<file path="config.mk">
export PLATFORM = asap7
export DESIGN_NAME = pipeline_stage_elastic
export DESIGN_NICKNAME = d
export VERILOG_FILES = /design/src/rtl/pipeline_stage_elastic.sv
export SDC_FILE = /design/constraint.sdc
export NUM_CORES = 1
export LEC_CHECK = 0
export BUFFER_PORTS_ARGS = -buffer_cell BUFx2_ASAP7_75t_R
export CAP_MARGIN = 25
export CORE_MARGIN = 1.2
export CORE_UTILIZATION = 30
export CORNER = WC
export CTS_CLUSTER_DIAMETER = 25
export DETAILED_ROUTE_END_ITERATION = 10
export MAX_ROUTING_LAYER = M5
export PLACE_DENSITY = 0.58
export SETUP_SLACK_MARGIN = 50.0
export SLEW_MARGIN = 15
export SYNTH_ARGS = -nofsm -noshare
export SYNTH_HDL_FRONTEND = slang
export SYNTH_SLANG_ARGS = --single-unit
</file>
<file path="constraint.sdc">
# times in ps, capacitances in fF
create_clock -name clk -period 880 [get_ports clk]
set_input_delay 44 -clock clk [delete_from_list [all_inputs] [get_ports clk]]
set_output_delay 44 -clock clk [all_outputs]
set_load 1 [all_outputs]
</file>
<file path="src/rtl/pipeline_stage_elastic.sv">
// Elastic valid/ready pipeline stage with a DEPTH-entry circular buffer.
// in_ready comes only from registered occupancy, so back-pressure never forms a
// combinational path from out_ready to in_ready. An entry can be stored as a
// no-op (nullify), and the whole stage can be flushed.
module pipeline_stage_elastic #(
  parameter int WIDTH = 64,
  parameter int CTRL_WIDTH = 16,
  parameter int DEPTH = 2,
  parameter logic [CTRL_WIDTH-1:0] NULL_CTRL = '0,
  parameter bit CLEAR_PAYLOAD = 1'b1,
  localparam int CNT_W = $clog2(DEPTH + 1)
) (
  input  logic             clk,
  input  logic             reset,
  input  logic             in_valid,
  output logic             in_ready,
  input  logic [WIDTH-1:0] in_data,
  input  logic             nullify,
  input  logic             flush,
  output logic             out_valid,
  input  logic             out_ready,
  output logic [WIDTH-1:0] out_data,
  output logic [CNT_W-1:0] count
);

  localparam int PTR_W = (DEPTH > 1) ? $clog2(DEPTH) : 1;
  localparam int PL_W  = WIDTH - CTRL_WIDTH;
  localparam logic [WIDTH-1:0] NULL_ENTRY = {{PL_W{1'b0}}, NULL_CTRL};
  localparam logic [PTR_W-1:0] PTR_LAST   = PTR_W'(DEPTH - 1);
  localparam logic [CNT_W-1:0] CNT_FULL   = CNT_W'(DEPTH);

  logic [WIDTH-1:0] mem_q [DEPTH];
  logic [WIDTH-1:0] mem_d [DEPTH];
  logic [PTR_W-1:0] rd_ptr_q, rd_ptr_d;
  logic [PTR_W-1:0] wr_ptr_q, wr_ptr_d;
  logic [CNT_W-1:0] count_q, count_d;

  logic             push;
  logic             pop;
  logic [PL_W-1:0]  store_payload;
  logic [WIDTH-1:0] store_entry;

  // Pointers wrap at DEPTH-1, so DEPTH need not be a power of two.
  function automatic logic [PTR_W-1:0] ptr_inc(input logic [PTR_W-1:0] p);
    return (p == PTR_LAST) ? '0 : p + PTR_W'(1);
  endfunction

  assign in_ready  = (count_q < CNT_FULL);
  assign out_valid = (count_q != '0);
  assign count     = count_q;
  // An empty stage shows the no-op entry rather than whatever the slot last held.
  assign out_data  = out_valid ? mem_q[rd_ptr_q] : NULL_ENTRY;

  // Handshakes; flush suppresses both so nothing moves in a flush cycle.
  assign push = in_valid & in_ready & ~flush;
  assign pop  = out_valid & out_ready & ~flush;

  // Form the entry to store: nullify replaces control and optionally clears payload.
  always_comb begin
    store_payload = in_data[WIDTH-1:CTRL_WIDTH];
    if (nullify && CLEAR_PAYLOAD) store_payload = '0;
    store_entry = {store_payload, nullify ? NULL_CTRL : in_data[CTRL_WIDTH-1:0]};
  end

  // Next-state for buffer, pointers and occupancy.
  always_comb begin
    mem_d    = mem_q;
    rd_ptr_d = rd_ptr_q;
    wr_ptr_d = wr_ptr_q;
    count_d  = count_q;
    if (flush) begin
      rd_ptr_d = '0;
      wr_ptr_d = '0;
      count_d  = '0;
    end else begin
      if (push) begin
        mem_d[wr_ptr_q] = store_entry;
        wr_ptr_d        = ptr_inc(wr_ptr_q);
      end
      if (pop) rd_ptr_d = ptr_inc(rd_ptr_q);
      case ({push, pop})
        2'b10:   count_d = count_q + CNT_W'(1);
        2'b01:   count_d = count_q - CNT_W'(1);
        default: count_d = count_q;
      endcase
    end
  end

  // State registers; reset loads every slot with the no-op entry.
  always_ff @(posedge clk or posedge reset) begin
    if (reset) begin
      for (int i = 0; i < DEPTH; i++) mem_q[i] <= NULL_ENTRY;
      rd_ptr_q <= '0;
      wr_ptr_q <= '0;
      count_q  <= '0;
    end else begin
      mem_q    <= mem_d;
      rd_ptr_q <= rd_ptr_d;
      wr_ptr_q <= wr_ptr_d;
      count_q  <= count_d;
    end
  end

endmodule

</file>
Word level (Yosys, flattened, before mapping)
Cells that the tools add are included.
Widths: inputs -> output; s select.

storage, ports and cells
  input port bits = 70
  register bits = 132
  word-level logic and storage cells = 45
  output and inout port bits = 68

cells by class
  $lt $le $gt $ge = 4
  multiplexer cells = 17
  add/sub/neg operators = 4
  equality and inequality tests = 2
  bitwise operators = 7
  reductions and logical operators = 6

operators by type and width
  cell                 count
  $mux 64              5
  $bwmux 128           1
  $demux 64 s1         1
  $mux 48              1
  $mux 16              1
  $mux 1               6
  $reduce_bool 2->1    3
  $and 1x1->1          4
  $ge 2x2->1 const B   2
  $not 1->2            2
  $pmux 2 s2           1
  $reduce_bool 3->1    1
  $add 1x1->1 const B  2
  $add 2x1->2 const B  1
  $eq 2x1->1 const B   1
  $eq 2x2->1 const B   1
  $lt 2x1->1 const B   1
  $lt 2x2->1 const B   1
  $mux 2               1
  $reduce_and 2->1     1
  $sub 2x1->2 const B  1
  $logic_and 1x1->1    1
  $not 1->1            1

Depth between registers and ports, before layout
Gate-level depths: netlist of the first run.

  word-level depth = 6
  mapped depth = 6
  depth with buffers taken out = 3

Worst setup path after synthesis of the first run
OpenSTA, ideal clock, no wires.

  path kind = register -> output
  from = reg count_q[1], in the netlist count[1]
  to = out out_data[36]
  stages on the path, launching flop included = 7
  data arrival time = 314.2 ps
  path buffers = 4
  required time = 836.0 ps
  setup slack = 521.8 ps
  cells stage by stage = DFFASRHQNx1 BUFx6f NAND2x1 BUFx6f BUFx2 OA211x2 BUFx2

on the way
  cells in the longest elaborated chain, start to end = 2

RTL lines
  item                    line  text
  start, declared         36    logic [CNT_W-1:0] count_q, count_d;
  start signal, assigned  100   count_q <= count_d;
  $reduce_bool 2->1       49    assign out_valid = (count_q != '0);
  $mux 64                 52    assign out_data = out_valid ? mem_q[rd_ptr_q] : NULL_ENTRY;
  end, declared           22    output logic [WIDTH-1:0] out_data,

No other way between the ends.

Worst setup path in the final report of the first run
  from = reg count_q[1], in the netlist count[1]
  to = out out_data[22]

Same word-level chain as after synthesis.

==> impl_results.md, run 1 <==
* Critical Path AT at 620 ps
* CP Depth at 4
* Vias in the first global route at 8,067
* Drt pass-1 iters at 4
* CP endpoint: out_data[22]
* Crit Path Class: flop to output pin
* Worst reg2reg endpoint: mem_q[118]$_DFFE_PP0P_
* Area growth, synth to finish at 19.0%
* Worst-path cell chain: NAND2x1 > BUFx3 > OA211x2 > BUFx2
* # rows at 71
* CTS tree: built
* Ys async rst share at 100%
* Warnings, synthesis at 1
* Routed wire length at 2850 µm
* Slew Viols, Final at 0
* Synth unique cells at 22
* Post-route setup TNS at 0 ps
* Gr usage total at 9.38%
* Detailed placer's ending HPWL at 1670 µm
* Leading area contributor after synthesis: DFFASRHQNx1
* Setup crit end kind: output pin
* Top-count cell post-synth: INVx1
* Tcrit/Tclk final at 75.5%
* Worst vdd ir at 1.21 mV
* Routability cong. at 0.562
* Setup ws final at 216 ps
* Detail Route Antenna Nets at 0
* Starting Density at 30.7%
* Slew margin rel. at 17.1%
* Slew @ Worst Pin at 265 ps
* Total gr overflow at 0
* Num CTS Buffers at 17
* Power Dens Cells at 3170 nW/µm²
* DRC Markers at 0
* CTS clock-pin slew for the worst setup and hold paths at 23 ps
* HP Class: input pin to flop
* Internal at 296 µW
* Flop2flop setup slack at 427 ps
* Worst-case reg-to-reg path depth at 4
* Post-Syn Instances at 824
* Share of the synthesized area in the top cell type at 43.6%
* #FFs+latches synth at 132
* Largest net degree at the start of global routing at 85
* Drt wl/cell at 2.28 µm
* DR vias at 8,929
* Top post-synthesis cells by count: 133 x INVx1, 132 x DFFASRHQNx1, 129 x OAI21x1, 128 x OR5x1, 107 x BUFx2
* CP max FO at 48
* Fillers at 1,883
* CTS Root Cell: BUFx4
* Startpoint types: flop
* Horiz. Die Dim at 22.0 µm
* # clock sinks at 132
* NetSw at 137 µW
* WP buf/inv at 2
* Core area at 374 µm²
* Die area at 483 µm²
* First-pass GRT wire length at 4410 µm
* Final min period at 664 ps
* H-tree Lvls at 4
* Sw Ratio at 31.6%
* Worst path slowest cell: DFFASRHQNx1
* First DRT Iteration DRCs at 182
* Worst Skew at 7.71 ps
* Critical Path RT at 836 ps
* Reg2reg start: wr_ptr_q$_DFFE_PP0P_
* RSZ-0062 raised after global routing: false
* Die Ht at 22.0 µm
* Status: completed
* Seq/Total Area, Yosys at 43.6%
* Hold Fails Final Rpt at 0
* Mapped Area at 115 µm²
* IO buf count at 137
* Post-Place Worst Slack at 349 ps
* Clock group share of total power at 33.2%
* Resized Gates After CTS at 0
* Lkg Pwr at 1380 nW
* Mapped Avg Cell Area at 0.139 µm²
* FMAX at 1510 MHz
* Ports at 138
* Main synth FF type: DFFASRHQNx1
* Synth top area cells: DFFASRHQNx1 44%, OAI21x1 13%, OR5x1 13%
* Clock Latency Late Sink at 125 ps
* Setup crit start: count[1]$_DFFE_PP0P_
* Setup violations, final at 0
* # diodes at 0
* Maxcap violations at 0
* Largest delay share family, worst path: buffers and inverters
* Share of cells above drive strength 1 at 34.7%
* Vias/cell at 7.13
* Clock Tree Buf Depth at 2
* Gate power share at 23.8%
* Seq pwr share at 43.0%
* Slowest stage delay, CP at 136 ps
* Final #Nets at 1,170
registers in the layout, indices dropped and copies added, names as in the netlist:
register	cells
count	2
rd_ptr_q	1
mem_q	128
wr_ptr_q	1
repair_timing:
item / CTS / global route
endpoints found under the hold margin: 174 / 3
setup buffers: 0 / 0
endpoints found under the setup margin: 0 / 0
hold buffers: 129 / 2
worst reg2reg max path, stage by stage (launching register included):
cell         delay [ps]
DFFASRHQNx1          97
BUFx5               106
AND4x1               80
BUFx6f               98
OAI21x1              58
final cells by class:
| cell class | count | area (µm²) | area share (%) |
|---|---|---|---|
| tie | 132 | 5.77 | 4.22 |
| clock buffer | 28 | 4.94 | 3.61 |
| tap | 142 | 4.14 | 3.03 |
| inverter | 133 | 5.89 | 4.31 |
| multi-input combinational | 402 | 44.8 | 32.8 |
| sequential | 132 | 50.0 | 36.6 |
| timing repair buffer | 282 | 21.0 | 15.4 |
| clock inverter | 2 | 0.146 | 0.107 |
layer usage:
metal / track usage (%) / vias to the layer above / routed length [µm]
M1: - / 3264 / -
M2: 17.4 / 5028 / 1190
M3: 13.7 / 559 / 1330
M4: 2.35 / 78 / 253
M5: 1.86 / 0 / 78
M6: - / 0 / 0
M7: - / - / 0
per-stage QoR:
| step | cells | power (mW) | hold slack, ps | cell area [µm²] | utilization, % |
|---|---|---|---|---|---|
| 2_1_floorplan | 955 | 0.274 | 65.7 | 121 | - |
| 3_3_place_gp | 1092 | 0.285 | 81.5 | 122 | 32.7 |
| 3_5_place_dp | 1092 | 0.286 | 81.7 | 122 | 32.7 |
| 4_1_cts | 1251 | 0.437 | 0.255 | 137 | 36.5 |
| 5_1_grt | 1253 | 0.452 | 0.878 | 137 | 36.6 |
| 6_report | 1253 | 0.434 | 4.21 | 137 | 36.6 |
power by group through the flow:
| stage | clock network [mW] | logic, mW | registers, mW |
|---|---|---|---|
| 5_1_grt | 0.152 | 0.111 | 0.189 |
| 4_1_cts | 0.146 | 0.104 | 0.187 |
| 3_5_place_dp | 0 | 0.0968 | 0.189 |
| 6_report | 0.144 | 0.103 | 0.186 |
| 3_3_place_gp | 0 | 0.0963 | 0.189 |
| 2_1_floorplan | 0 | 0.0877 | 0.186 |
logic make-up after synthesis:
group / count (synthesis) / synth area share [%]
buffers and inverters: 289 / 17.4
flip-flops: 132 / 43.6
XOR/XNOR: 1 / 0.140
AND/OR/NAND/NOR: 202 / 18.7
AO/OA/AOI/OAI: 199 / 20.2
other: 1 / 0.0381
worst min-delay path by stage:
stage	start	endpoint	slack, ps	depth (start not counted)
floorplan	flush	rd_ptr_q$_DFFE_PP0P_	66	2
global placement	mem_q[7]$_DFFE_PP0P_	mem_q[7]$_DFFE_PP0P_	82	1
detailed placement	mem_q[41]$_DFFE_PP0P_	mem_q[41]$_DFFE_PP0P_	82	1
CTS	in_data[61]	mem_q[125]$_DFFE_PP0P_	0.3	5
global route	in_data[23]	mem_q[87]$_DFFE_PP0P_	0.9	5
finish	in_data[23]	mem_q[87]$_DFFE_PP0P_	4	5
layout by cell type, fill, tap and decap left out:
master,netlist,layout
AND2x2,3,3
INVx4,0,1
OAI21x1,129,129
BUFx3,35,7
OA211x2,64,64
BUFx5,0,3
AO21x1,1,1
AOI21x1,3,3
BUFx8,0,5
INVx1,133,131
BUFx4,0,3
XNOR2x2,1,1
OA21x2,2,2
OR5x1,128,128
AND4x1,2,2
DFFASRHQNx1,132,132
TIEHIx1,1,132
NAND2x2,1,1
OR3x1,1,1
BUFx2,107,272
AND3x1,1,1
BUFx10,0,18
BUFx6f,2,2
INVx3,0,3
NAND2x1,65,65
NOR2x1,1,1
No activity file was read; power rests on OpenSTA's default activity.
==> run 2: changes to the inputs <==
--- a/config.mk
+++ b/config.mk
@@ -13,7 +13,7 @@
 export CTS_CLUSTER_DIAMETER = 25
 export DETAILED_ROUTE_END_ITERATION = 10
 export MAX_ROUTING_LAYER = M5
-export PLACE_DENSITY = 0.58
+export PLACE_DENSITY = 0.6
 export SETUP_SLACK_MARGIN = 50.0
 export SLEW_MARGIN = 15
 export SYNTH_ARGS = -nofsm -noshare
==> constraint.sdc (replaced) <==
# times in ps, capacitances in fF
create_clock -name clk -period 545 [get_ports clk]
set_input_delay 27.25 -clock clk [delete_from_list [all_inputs] [get_ports clk]]
set_output_delay 27.25 -clock clk [all_outputs]
set_load 1 [all_outputs]
==> run 2 against run 1 <==
Against the previous run: cell count grew 1.6%; register-to-register slack lost 300 ps; clock power grew 72%; critical path type unchanged.
==> impl_results.md, run 2 (synthesized netlist as in run 1, its figures left out) <==
* Drt wl/cell at 2.22 µm (-2.4%)
* Commonest non-fill, non-tap cell in the layout: BUFx2
* Worst-case reg-to-reg path depth at 5 (+1)
* Total gr overflow at 0 (unchanged)
* Worst path slowest cell: DFFASRHQNx1
* DR vias at 8,916 (-0.15%)
* Num CTS Buffers at 17 (unchanged)
* Drt pass-1 iters at 4 (unchanged)
* Seq pwr share at 41.8% (-1.2 points)
* Worst-path cell chain: BUFx4 > NAND2x1 > OA211x2 > BUFx2
* Startpoint types: flop
* Maxcap violations at 0 (unchanged)
* Vias in the first global route at 8,179 (+1.4%)
* FMAX at 2100 MHz
* Critical Path AT at 449 ps (-172 ps)
* Worst reg2reg endpoint: mem_q[9]$_DFFE_PP0P_
* CTS tree: built
* Starting Density at 30.7% (unchanged)
* Crit Path Class: flop to output pin
* HP Class: input pin to flop
* Slew margin rel. at 15.4% (-1.6 points)
* WHS at 8.74 ps (+4.53 ps)
* NetSw at 226 µW (+65%)
* Final core occ at 37.2% (+0.65 points)
* Vias/cell at 7.00 (-1.7%)
* RSZ-0062 raised after global routing: true
* DRC Markers at 0 (unchanged)
* Critical Path RT at 518 ps (-318 ps)
* Horiz. Die Dim at 22.0 µm (unchanged)
* Gate power share at 23.7% (about the same)
* DR WL M3 at 1390 µm (+4.7%)
* Hold Fails Final Rpt at 0 (unchanged)
* Most frequent cells in the layout: 282 x BUFx2, 132 x DFFASRHQNx1, 132 x TIEHIx1, 131 x INVx1, 129 x OAI21x1
* Power Dens Cells at 5170 nW/µm² (+63%)
* Hold Path Stages at 6 (+1)
* Hold_sp: in_data[56]
* Routability cong. at 0.559 (-0.46%)
* Detailed placer's ending HPWL at 1710 µm (+2.3%)
* Flop2flop setup slack at 132 ps (-295 ps)
* H-tree Lvls at 4 (unchanged)
* IO buf count at 137 (unchanged)
* Final min period at 476 ps
* Slew Viols, Final at 0 (unchanged)
* Final #Nets at 1,188 (+1.5%)
* Gr usage total at 9.35% (-0.029 points)
* Worst Hold End: mem_q[120]$_DFFE_PP0P_
* # diodes at 0 (unchanged)
* CTS Root Cell: BUFx4
* Worst vdd ir at 1.50 mV (+24%)
* # clock sinks at 132 (unchanged)
* First DRT Iteration DRCs at 171 (-6.0%)
* Worst Skew at 7.73 ps (+0.0182 ps)
* Fin area at 139 µm² (+1.8%)
* Ports at 138 (unchanged)
* Setup crit end kind: output pin
* Cell Area, Placed at 123 µm² (+0.38%)
* Max reg flops at 128 (unchanged)
* Slew @ Worst Pin at 271 ps (+5.25 ps)
* Lkg Pwr at 1430 nW (+3.6%)
* M4 Wirelength at 216 µm (-15%)
* Largest reg by FF count: mem_q
* Internal at 492 µW (+66%)
* Clock group share of total power at 34.5% (+1.3 points)
* Post-route setup TNS at 0 ps (unchanged)
* Area growth, synth to finish at 21.1%
* CTS clock-pin slew for the worst setup and hold paths at 23 ps (about the same)
* Routed wire length at 2830 µm (-0.88%)
* Setup violations, final at 0 (unchanged)
* Detail Route Antenna Nets at 0 (unchanged)
* Reg2reg start: count[1]$_DFFE_PP0P_
* First-pass GRT wire length at 4420 µm (+0.29%)
* Clock Latency Late Sink at 124 ps (about the same)
* Clock Tree Buf Depth at 2 (unchanged)
* Sw Ratio at 31.4% (-0.14 points)
* CP max FO at 38 (-21%)
* Share of cells above drive strength 1 at 35.8% (+1.2 points)
* Die Ht at 22.0 µm (unchanged)
* WL M2 at 1150 µm (-3.8%)
* Slowest stage delay, CP at 94 ps (-42 ps)
* # rows at 71 (unchanged)
* Core area at 374 µm² (unchanged)
* Largest net degree at the start of global routing at 118 (+39%)
* Die area at 483 µm² (unchanged)
* Status: completed
* Tcrit/Tclk final at 87.4%
-- run 2: changes by cell type in the layout (fill, tap and decap cells not counted), sizes merged --
cell and change:
BUF +18, INV +2
-- run 2: power by group through the flow --
| stage | logic, mW | registers [mW] | clock network [mW] |
|---|---|---|---|
| floorplan | 0.141 | 0.299 | 0 |
| global placement | 0.155 | 0.305 | 0 |
| detailed placement | 0.156 | 0.305 | 0 |
| CTS | 0.170 | 0.301 | 0.252 |
| global route | 0.183 | 0.305 | 0.261 |
| finish | 0.170 | 0.301 | 0.248 |
-- run 2: what timing repair did --
item,CTS,global route
cloned,0,0
setup buffers,2,0
hold buffers,140,0
resized for setup,4,2
hold endpoints to repair,204,0
setup endpoints to repair,65,56
-- run 2: how the worst max path moves through the flow --
stage | start | to | slack [ps] | cells after the start
after floorplan | count[1]$_DFFE_PP0P_ | mem_q[127]$_DFFE_PP0P_ | 199 | 6
after global placement | count[1]$_DFFE_PP0P_ | out_data[21] | 138 | 4
after detailed placement | count[1]$_DFFE_PP0P_ | out_data[21] | 132 | 4
after CTS | rd_ptr_q$_DFFE_PP0P_ | out_data[44] | 50 | 4
after global routing | rd_ptr_q$_DFFE_PP0P_ | out_data[12] | 45 | 4
final | rd_ptr_q$_DFFE_PP0P_ | out_data[17] | 69 | 4
-- run 2: critical path: cells and delay by family (launching register included) --
family / cells / cell delay (ps)
AO/OA/AOI/OAI: 1 / 62
buffers and inverters: 2 / 123
flip-flops: 1 / 94
AND/OR/NAND/NOR: 1 / 26
-- run 2: area by class of cell --
class                           count  area [µm²]
Multi-Input combinational cell    402        44.8
Fill cell                        1868         235
Sequential cell                   132        50.0
Clock buffer                       28        5.23
Timing Repair Buffer              300        22.9
Clock inverter                      4       0.335
Tap cell                          142        4.14
Tie cell                          132        5.77
Inverter                          133        5.90
-- run 2: per-stage QoR --
| step | worst slack [ps] | cells | power, mW |
|---|---|---|---|
| global route | 45.1 | 1273 | 0.748 |
| detailed placement | 132 | 1096 | 0.461 |
| floorplan | 199 | 955 | 0.440 |
| finish | 68.9 | 1273 | 0.720 |
| CTS | 50.2 | 1270 | 0.723 |
| global placement | 138 | 1096 | 0.460 |
-- run 2: layer usage --
metal | vias to the layer above | GRT usage (%) | share of wire (%)
M1 | 3302 | - | -
M2 | 5007 | 16.9 | 41
M3 | 526 | 14.5 | 49
M4 | 81 | 1.95 | 7.6
M5 | 0 | 1.64 | 2.6
M6 | 0 | - | 0
M7 | - | - | 0
==> run 3: changes to the inputs <==
--- a/config.mk
+++ b/config.mk
@@ -5,6 +5,7 @@
 export SDC_FILE = /design/constraint.sdc
 export NUM_CORES = 1
 export LEC_CHECK = 0
+export ABC_AREA = 1
 export BUFFER_PORTS_ARGS = -buffer_cell BUFx2_ASAP7_75t_R
 export CAP_MARGIN = 25
 export CORE_MARGIN = 1.2
==> run 3 against run 2 <==
Against the previous run: total power rose by 54%; non-clock buffer count grew 5; utilization up 3.0 points; routed wire length is 18% lower; sequential share of layout area grew 0.59 points; critical path type unchanged; critical endpoint is now out_data[56]; largest cell class unchanged.
==> impl_results.md, run 3 <==
* Synth unique cells at 19 (-14%)
* Final #Nets at 1,141 (-4.0%)
* Placed cells at 1,042 (-4.9%)
* DRC Markers at 0 (unchanged)
* Vias in the first global route at 7,310 (-11%)
* Area growth, synth to finish at 31.8%
* CTS clock-pin slew for the worst setup and hold paths at 23 ps (about the same)
* Lkg Pwr at 1440 nW (+0.32%)
* Routed wire length at 2310 µm (-18%)
* XOR/XNOR share of the synthesized area at 0% (-0.14 points)
* Leading area contributor after synthesis: DFFASRHQNx1
* Hold Fails Final Rpt at 0 (unchanged)
* Critical Path RT at 518 ps (about the same)
* Mapped Area at 104 µm² (-9.5%)
* Most frequent cells in the layout: 284 x BUFx2, 132 x OAI21x1, 132 x DFFASRHQNx1, 132 x TIEHIx1, 131 x NAND2x1
* RSZ-0062 raised after global routing: true
* Startpoint types: flop
* Share of the synthesized area in the top cell type at 48.2% (+4.6 points)
* Detailed placer's ending HPWL at 1570 µm (-8.2%)
* CTS Root Cell: BUFx4
* M4 Wirelength at 167 µm (-23%)
* Reg2reg start: count[1]$_DFFE_PP0P_
* Status: completed
* Clock Tree Buf Depth at 2 (unchanged)
* Seq pwr share at 38.6% (-3.2 points)
* # clock sinks at 132 (unchanged)
* Main synth FF type: DFFASRHQNx1
* Post-Place Worst Slack at 87.8 ps (-44.6 ps)
* Warnings, synthesis at 1 (unchanged)
* Ys async rst share at 100% (unchanged)
* HP Class: input pin to flop
* Starting Density at 30.6% (-0.18 points)
* Setup violations, final at 0 (unchanged)
* Max reg flops at 128 (unchanged)
* WL M2 at 942 µm (-18%)
* Sequential Area at 50.0 µm² (unchanged)
* IO buf count at 137 (unchanged)
* Largest net degree at the start of global routing at 79 (-33%)
* Tcrit/Tclk final at 91.0% (+3.6 points)
* Worst-case reg-to-reg path depth at 6 (+1)
* Seq/Total Area, Yosys at 48.2% (+4.6 points)
* Power Dens Cells at 8120 nW/µm² (+57%)
* Fillers at 1,702 (-8.9%)
* Num CTS Buffers at 17 (unchanged)
* Mapped Avg Cell Area at 0.155 µm² (+11%)
* # diodes at 0 (unchanged)
* Slew margin rel. at 26.3% (+11 points)
* Internal at 695 µW (+41%)
* FMAX at 2020 MHz (-4.0%)
* Worst Hold End: rd_ptr_q$_DFFE_PP0P_
* Slew Viols, Final at 0 (unchanged)
* Critical Path AT at 469 ps (+20 ps)
* H-tree Lvls at 4 (unchanged)
* Fin area at 137 µm² (-1.6%)
* Sw Ratio at 37.3% (+5.9 points)
* NetSw at 415 µW (+83%)
* Worst vdd ir at 2.17 mV (+45%)
* Clock group share of total power at 19.8% (-15 points)
* Post-synthesis adder-cell area fraction at 0% (unchanged)
* DR vias at 7,618 (-15%)
* Crit Path Class: flop to output pin
* Vias/cell at 6.25 (-11%)
* Routability cong. at 0.567 (+1.4%)
* Worst reg2reg endpoint: mem_q[76]$_DFFE_PP0P_
* Final core occ at 40.3% (+3.0 points)
* Hold_sp: out_ready
* Top post-synthesis cells by count: 132 x DFFASRHQNx1, 132 x OAI21x1, 131 x NAND2x1, 67 x AOI21x1
* Slew @ Worst Pin at 236 ps (-34.9 ps)
* Largest reg by FF count: mem_q
* Drt wl/cell at 1.89 µm (-15%)
* Final instance count without filler cells at 1,219 (-4.2%)
* Horiz. Die Dim at 21.0 µm (-4.4%)
* Multi-input logic area at 47.8 µm² (+6.6%)
* Gate power share at 41.6% (+18 points)
* Share of cells above drive strength 1 at 37.9% (+2.0 points)
* Maxcap violations at 0 (unchanged)
* Gr usage total at 8.53% (-0.82 points)
* Final min period at 496 ps (+19.7 ps)
* # rows at 68 (-4.2%)
* Ports at 138 (unchanged)
* #FFs+latches synth at 132 (unchanged)
* Commonest non-fill, non-tap cell in the layout: BUFx2
* DR WL M3 at 1110 µm (-20%)
* Cell Area, Placed at 121 µm² (-1.5%)
* Core area at 340 µm² (-9.0%)
* Die Ht at 21.0 µm (-4.4%)
* Synth top area cells: DFFASRHQNx1 48%, OAI21x1 15%, NAND2x1 11%
* Worst Skew at 7.57 ps (-0.163 ps)
* Flop2flop setup slack at 73 ps (-58 ps)
* Clock Latency Late Sink at 123 ps (-2 ps)
* First-pass GRT wire length at 3700 µm (-16%)
* Post-Syn Instances at 671 (-19%)
* Setup ws final at 49.2 ps (-19.7 ps)
* Detail Route Antenna Nets at 0 (unchanged)
* CTS tree: built
* Compound-cell area share of the yosys netlist at 28.0% (+7.8 points)
* Total gr overflow at 0 (unchanged)
* CP max FO at 65 (+71%)
* Post-synthesis simple-gate area fraction at 18.0% (-0.72 points)
* First DRT Iteration DRCs at 117 (-32%)
* Setup crit end kind: output pin
* Drt pass-1 iters at 3 (-1)
* Post-route setup TNS at 0 ps (unchanged)
* Largest family of logic cells by synthesized area: compound AO/OA/AOI/OAI gates
* Hold Path Stages at 5 (-1)
* Die area at 441 µm² (-8.5%)
==> run 3: cell types whose count changed after synthesis, sizes merged, moves of 64 or more <==
| cell | delta |
|---|---|
| OR5 | -128 |
| AOI21 | +64 |
| NAND2 | +66 |
| BUF | -101 |
| INV | -123 |
| OA211 | -64 |
| AO21 | +65 |
==> run 3: timing repair <==
item / CTS / global route
setup buffers: 3 / 4
pin swaps: 1 / 1
gates resized for setup: 13 / 5
setup endpoints to repair: 64 / 57
hold endpoints to repair: 208 / 0
gates cloned: 0 / 0
hold buffers: 139 / 0
==> run 3: cells by family (layout without fill, tap and decap cells) <==
family	after synthesis	after routing
AOI/OAI and AO/OA	266	266
buffers and inverters	65	346
DFF	132	132
and+or+nand+nor	207	207
other	1	132
==> run 3: through the flow <==
step	hold WS, ps	total power, mW
2_1_floorplan	50.2	0.773
3_3_place_gp	79.8	0.876
3_5_place_dp	80.8	0.880
4_1_cts	3.54	1.12
5_1_grt	1.59	1.16
6_report	7.39	1.11
==> run 3: critical path, cell delays in order, from the launching register on <==
cell	delay (ps)
DFFASRHQNx1	105
BUFx8	102
AOI21x1	45
BUFx2	43
==> run 3: power by group through the flow <==
stage | clock (mW) | combinational [mW] | sequential (mW)
2_1_floorplan | 0 | 0.349 | 0.425
3_3_place_gp | 0 | 0.443 | 0.433
3_5_place_dp | 0 | 0.445 | 0.435
4_1_cts | 0.224 | 0.465 | 0.430
5_1_grt | 0.232 | 0.494 | 0.436
6_report | 0.220 | 0.463 | 0.428
==> run 3: how the worst max path moves through the flow <==
stage | start | to | slack, ps | cells past startpoint
3_5_place_dp | count[1]$_DFFE_PP0P_ | mem_q[76]$_DFFE_PP0P_ | 88 | 5
4_1_cts | rd_ptr_q$_DFFE_PP0P_ | out_data[0] | 51 | 3
6_report | rd_ptr_q$_DFFE_PP0P_ | out_data[56] | 49 | 3
5_1_grt | count[1]$_DFFE_PP0P_ | out_data[0] | 48 | 6
3_3_place_gp | count[1]$_DFFE_PP0P_ | mem_q[76]$_DFFE_PP0P_ | 91 | 5
2_1_floorplan | count[1]$_DFFE_PP0P_ | mem_q[127]$_DFFE_PP0P_ | 179 | 5
==> run 3: metal layers <==
| layer | global-route usage [%] | up-vias | part of all wire [%] |
|---|---|---|---|
| M2 | 14.9 | 4282 | 41 |
| M3 | 13.0 | 335 | 48 |
| M5 | 2.09 | 0 | 4.0 |
| M1 | - | 2898 | - |
| M7 | - | - | 0 |
| M6 | - | 0 | 0 |
| M4 | 2.00 | 103 | 7.2 |
==> run 3: layout make-up <==
cell class                 instances  area share [%]
tap                              136            2.90
multi-input combinational        473            34.9
sequential                       132            36.6
clock inverter                    10           0.799
timing repair buffer             305            17.3
tie                              132            4.22
inverter                          10           0.426
clock buffer                      21            2.92
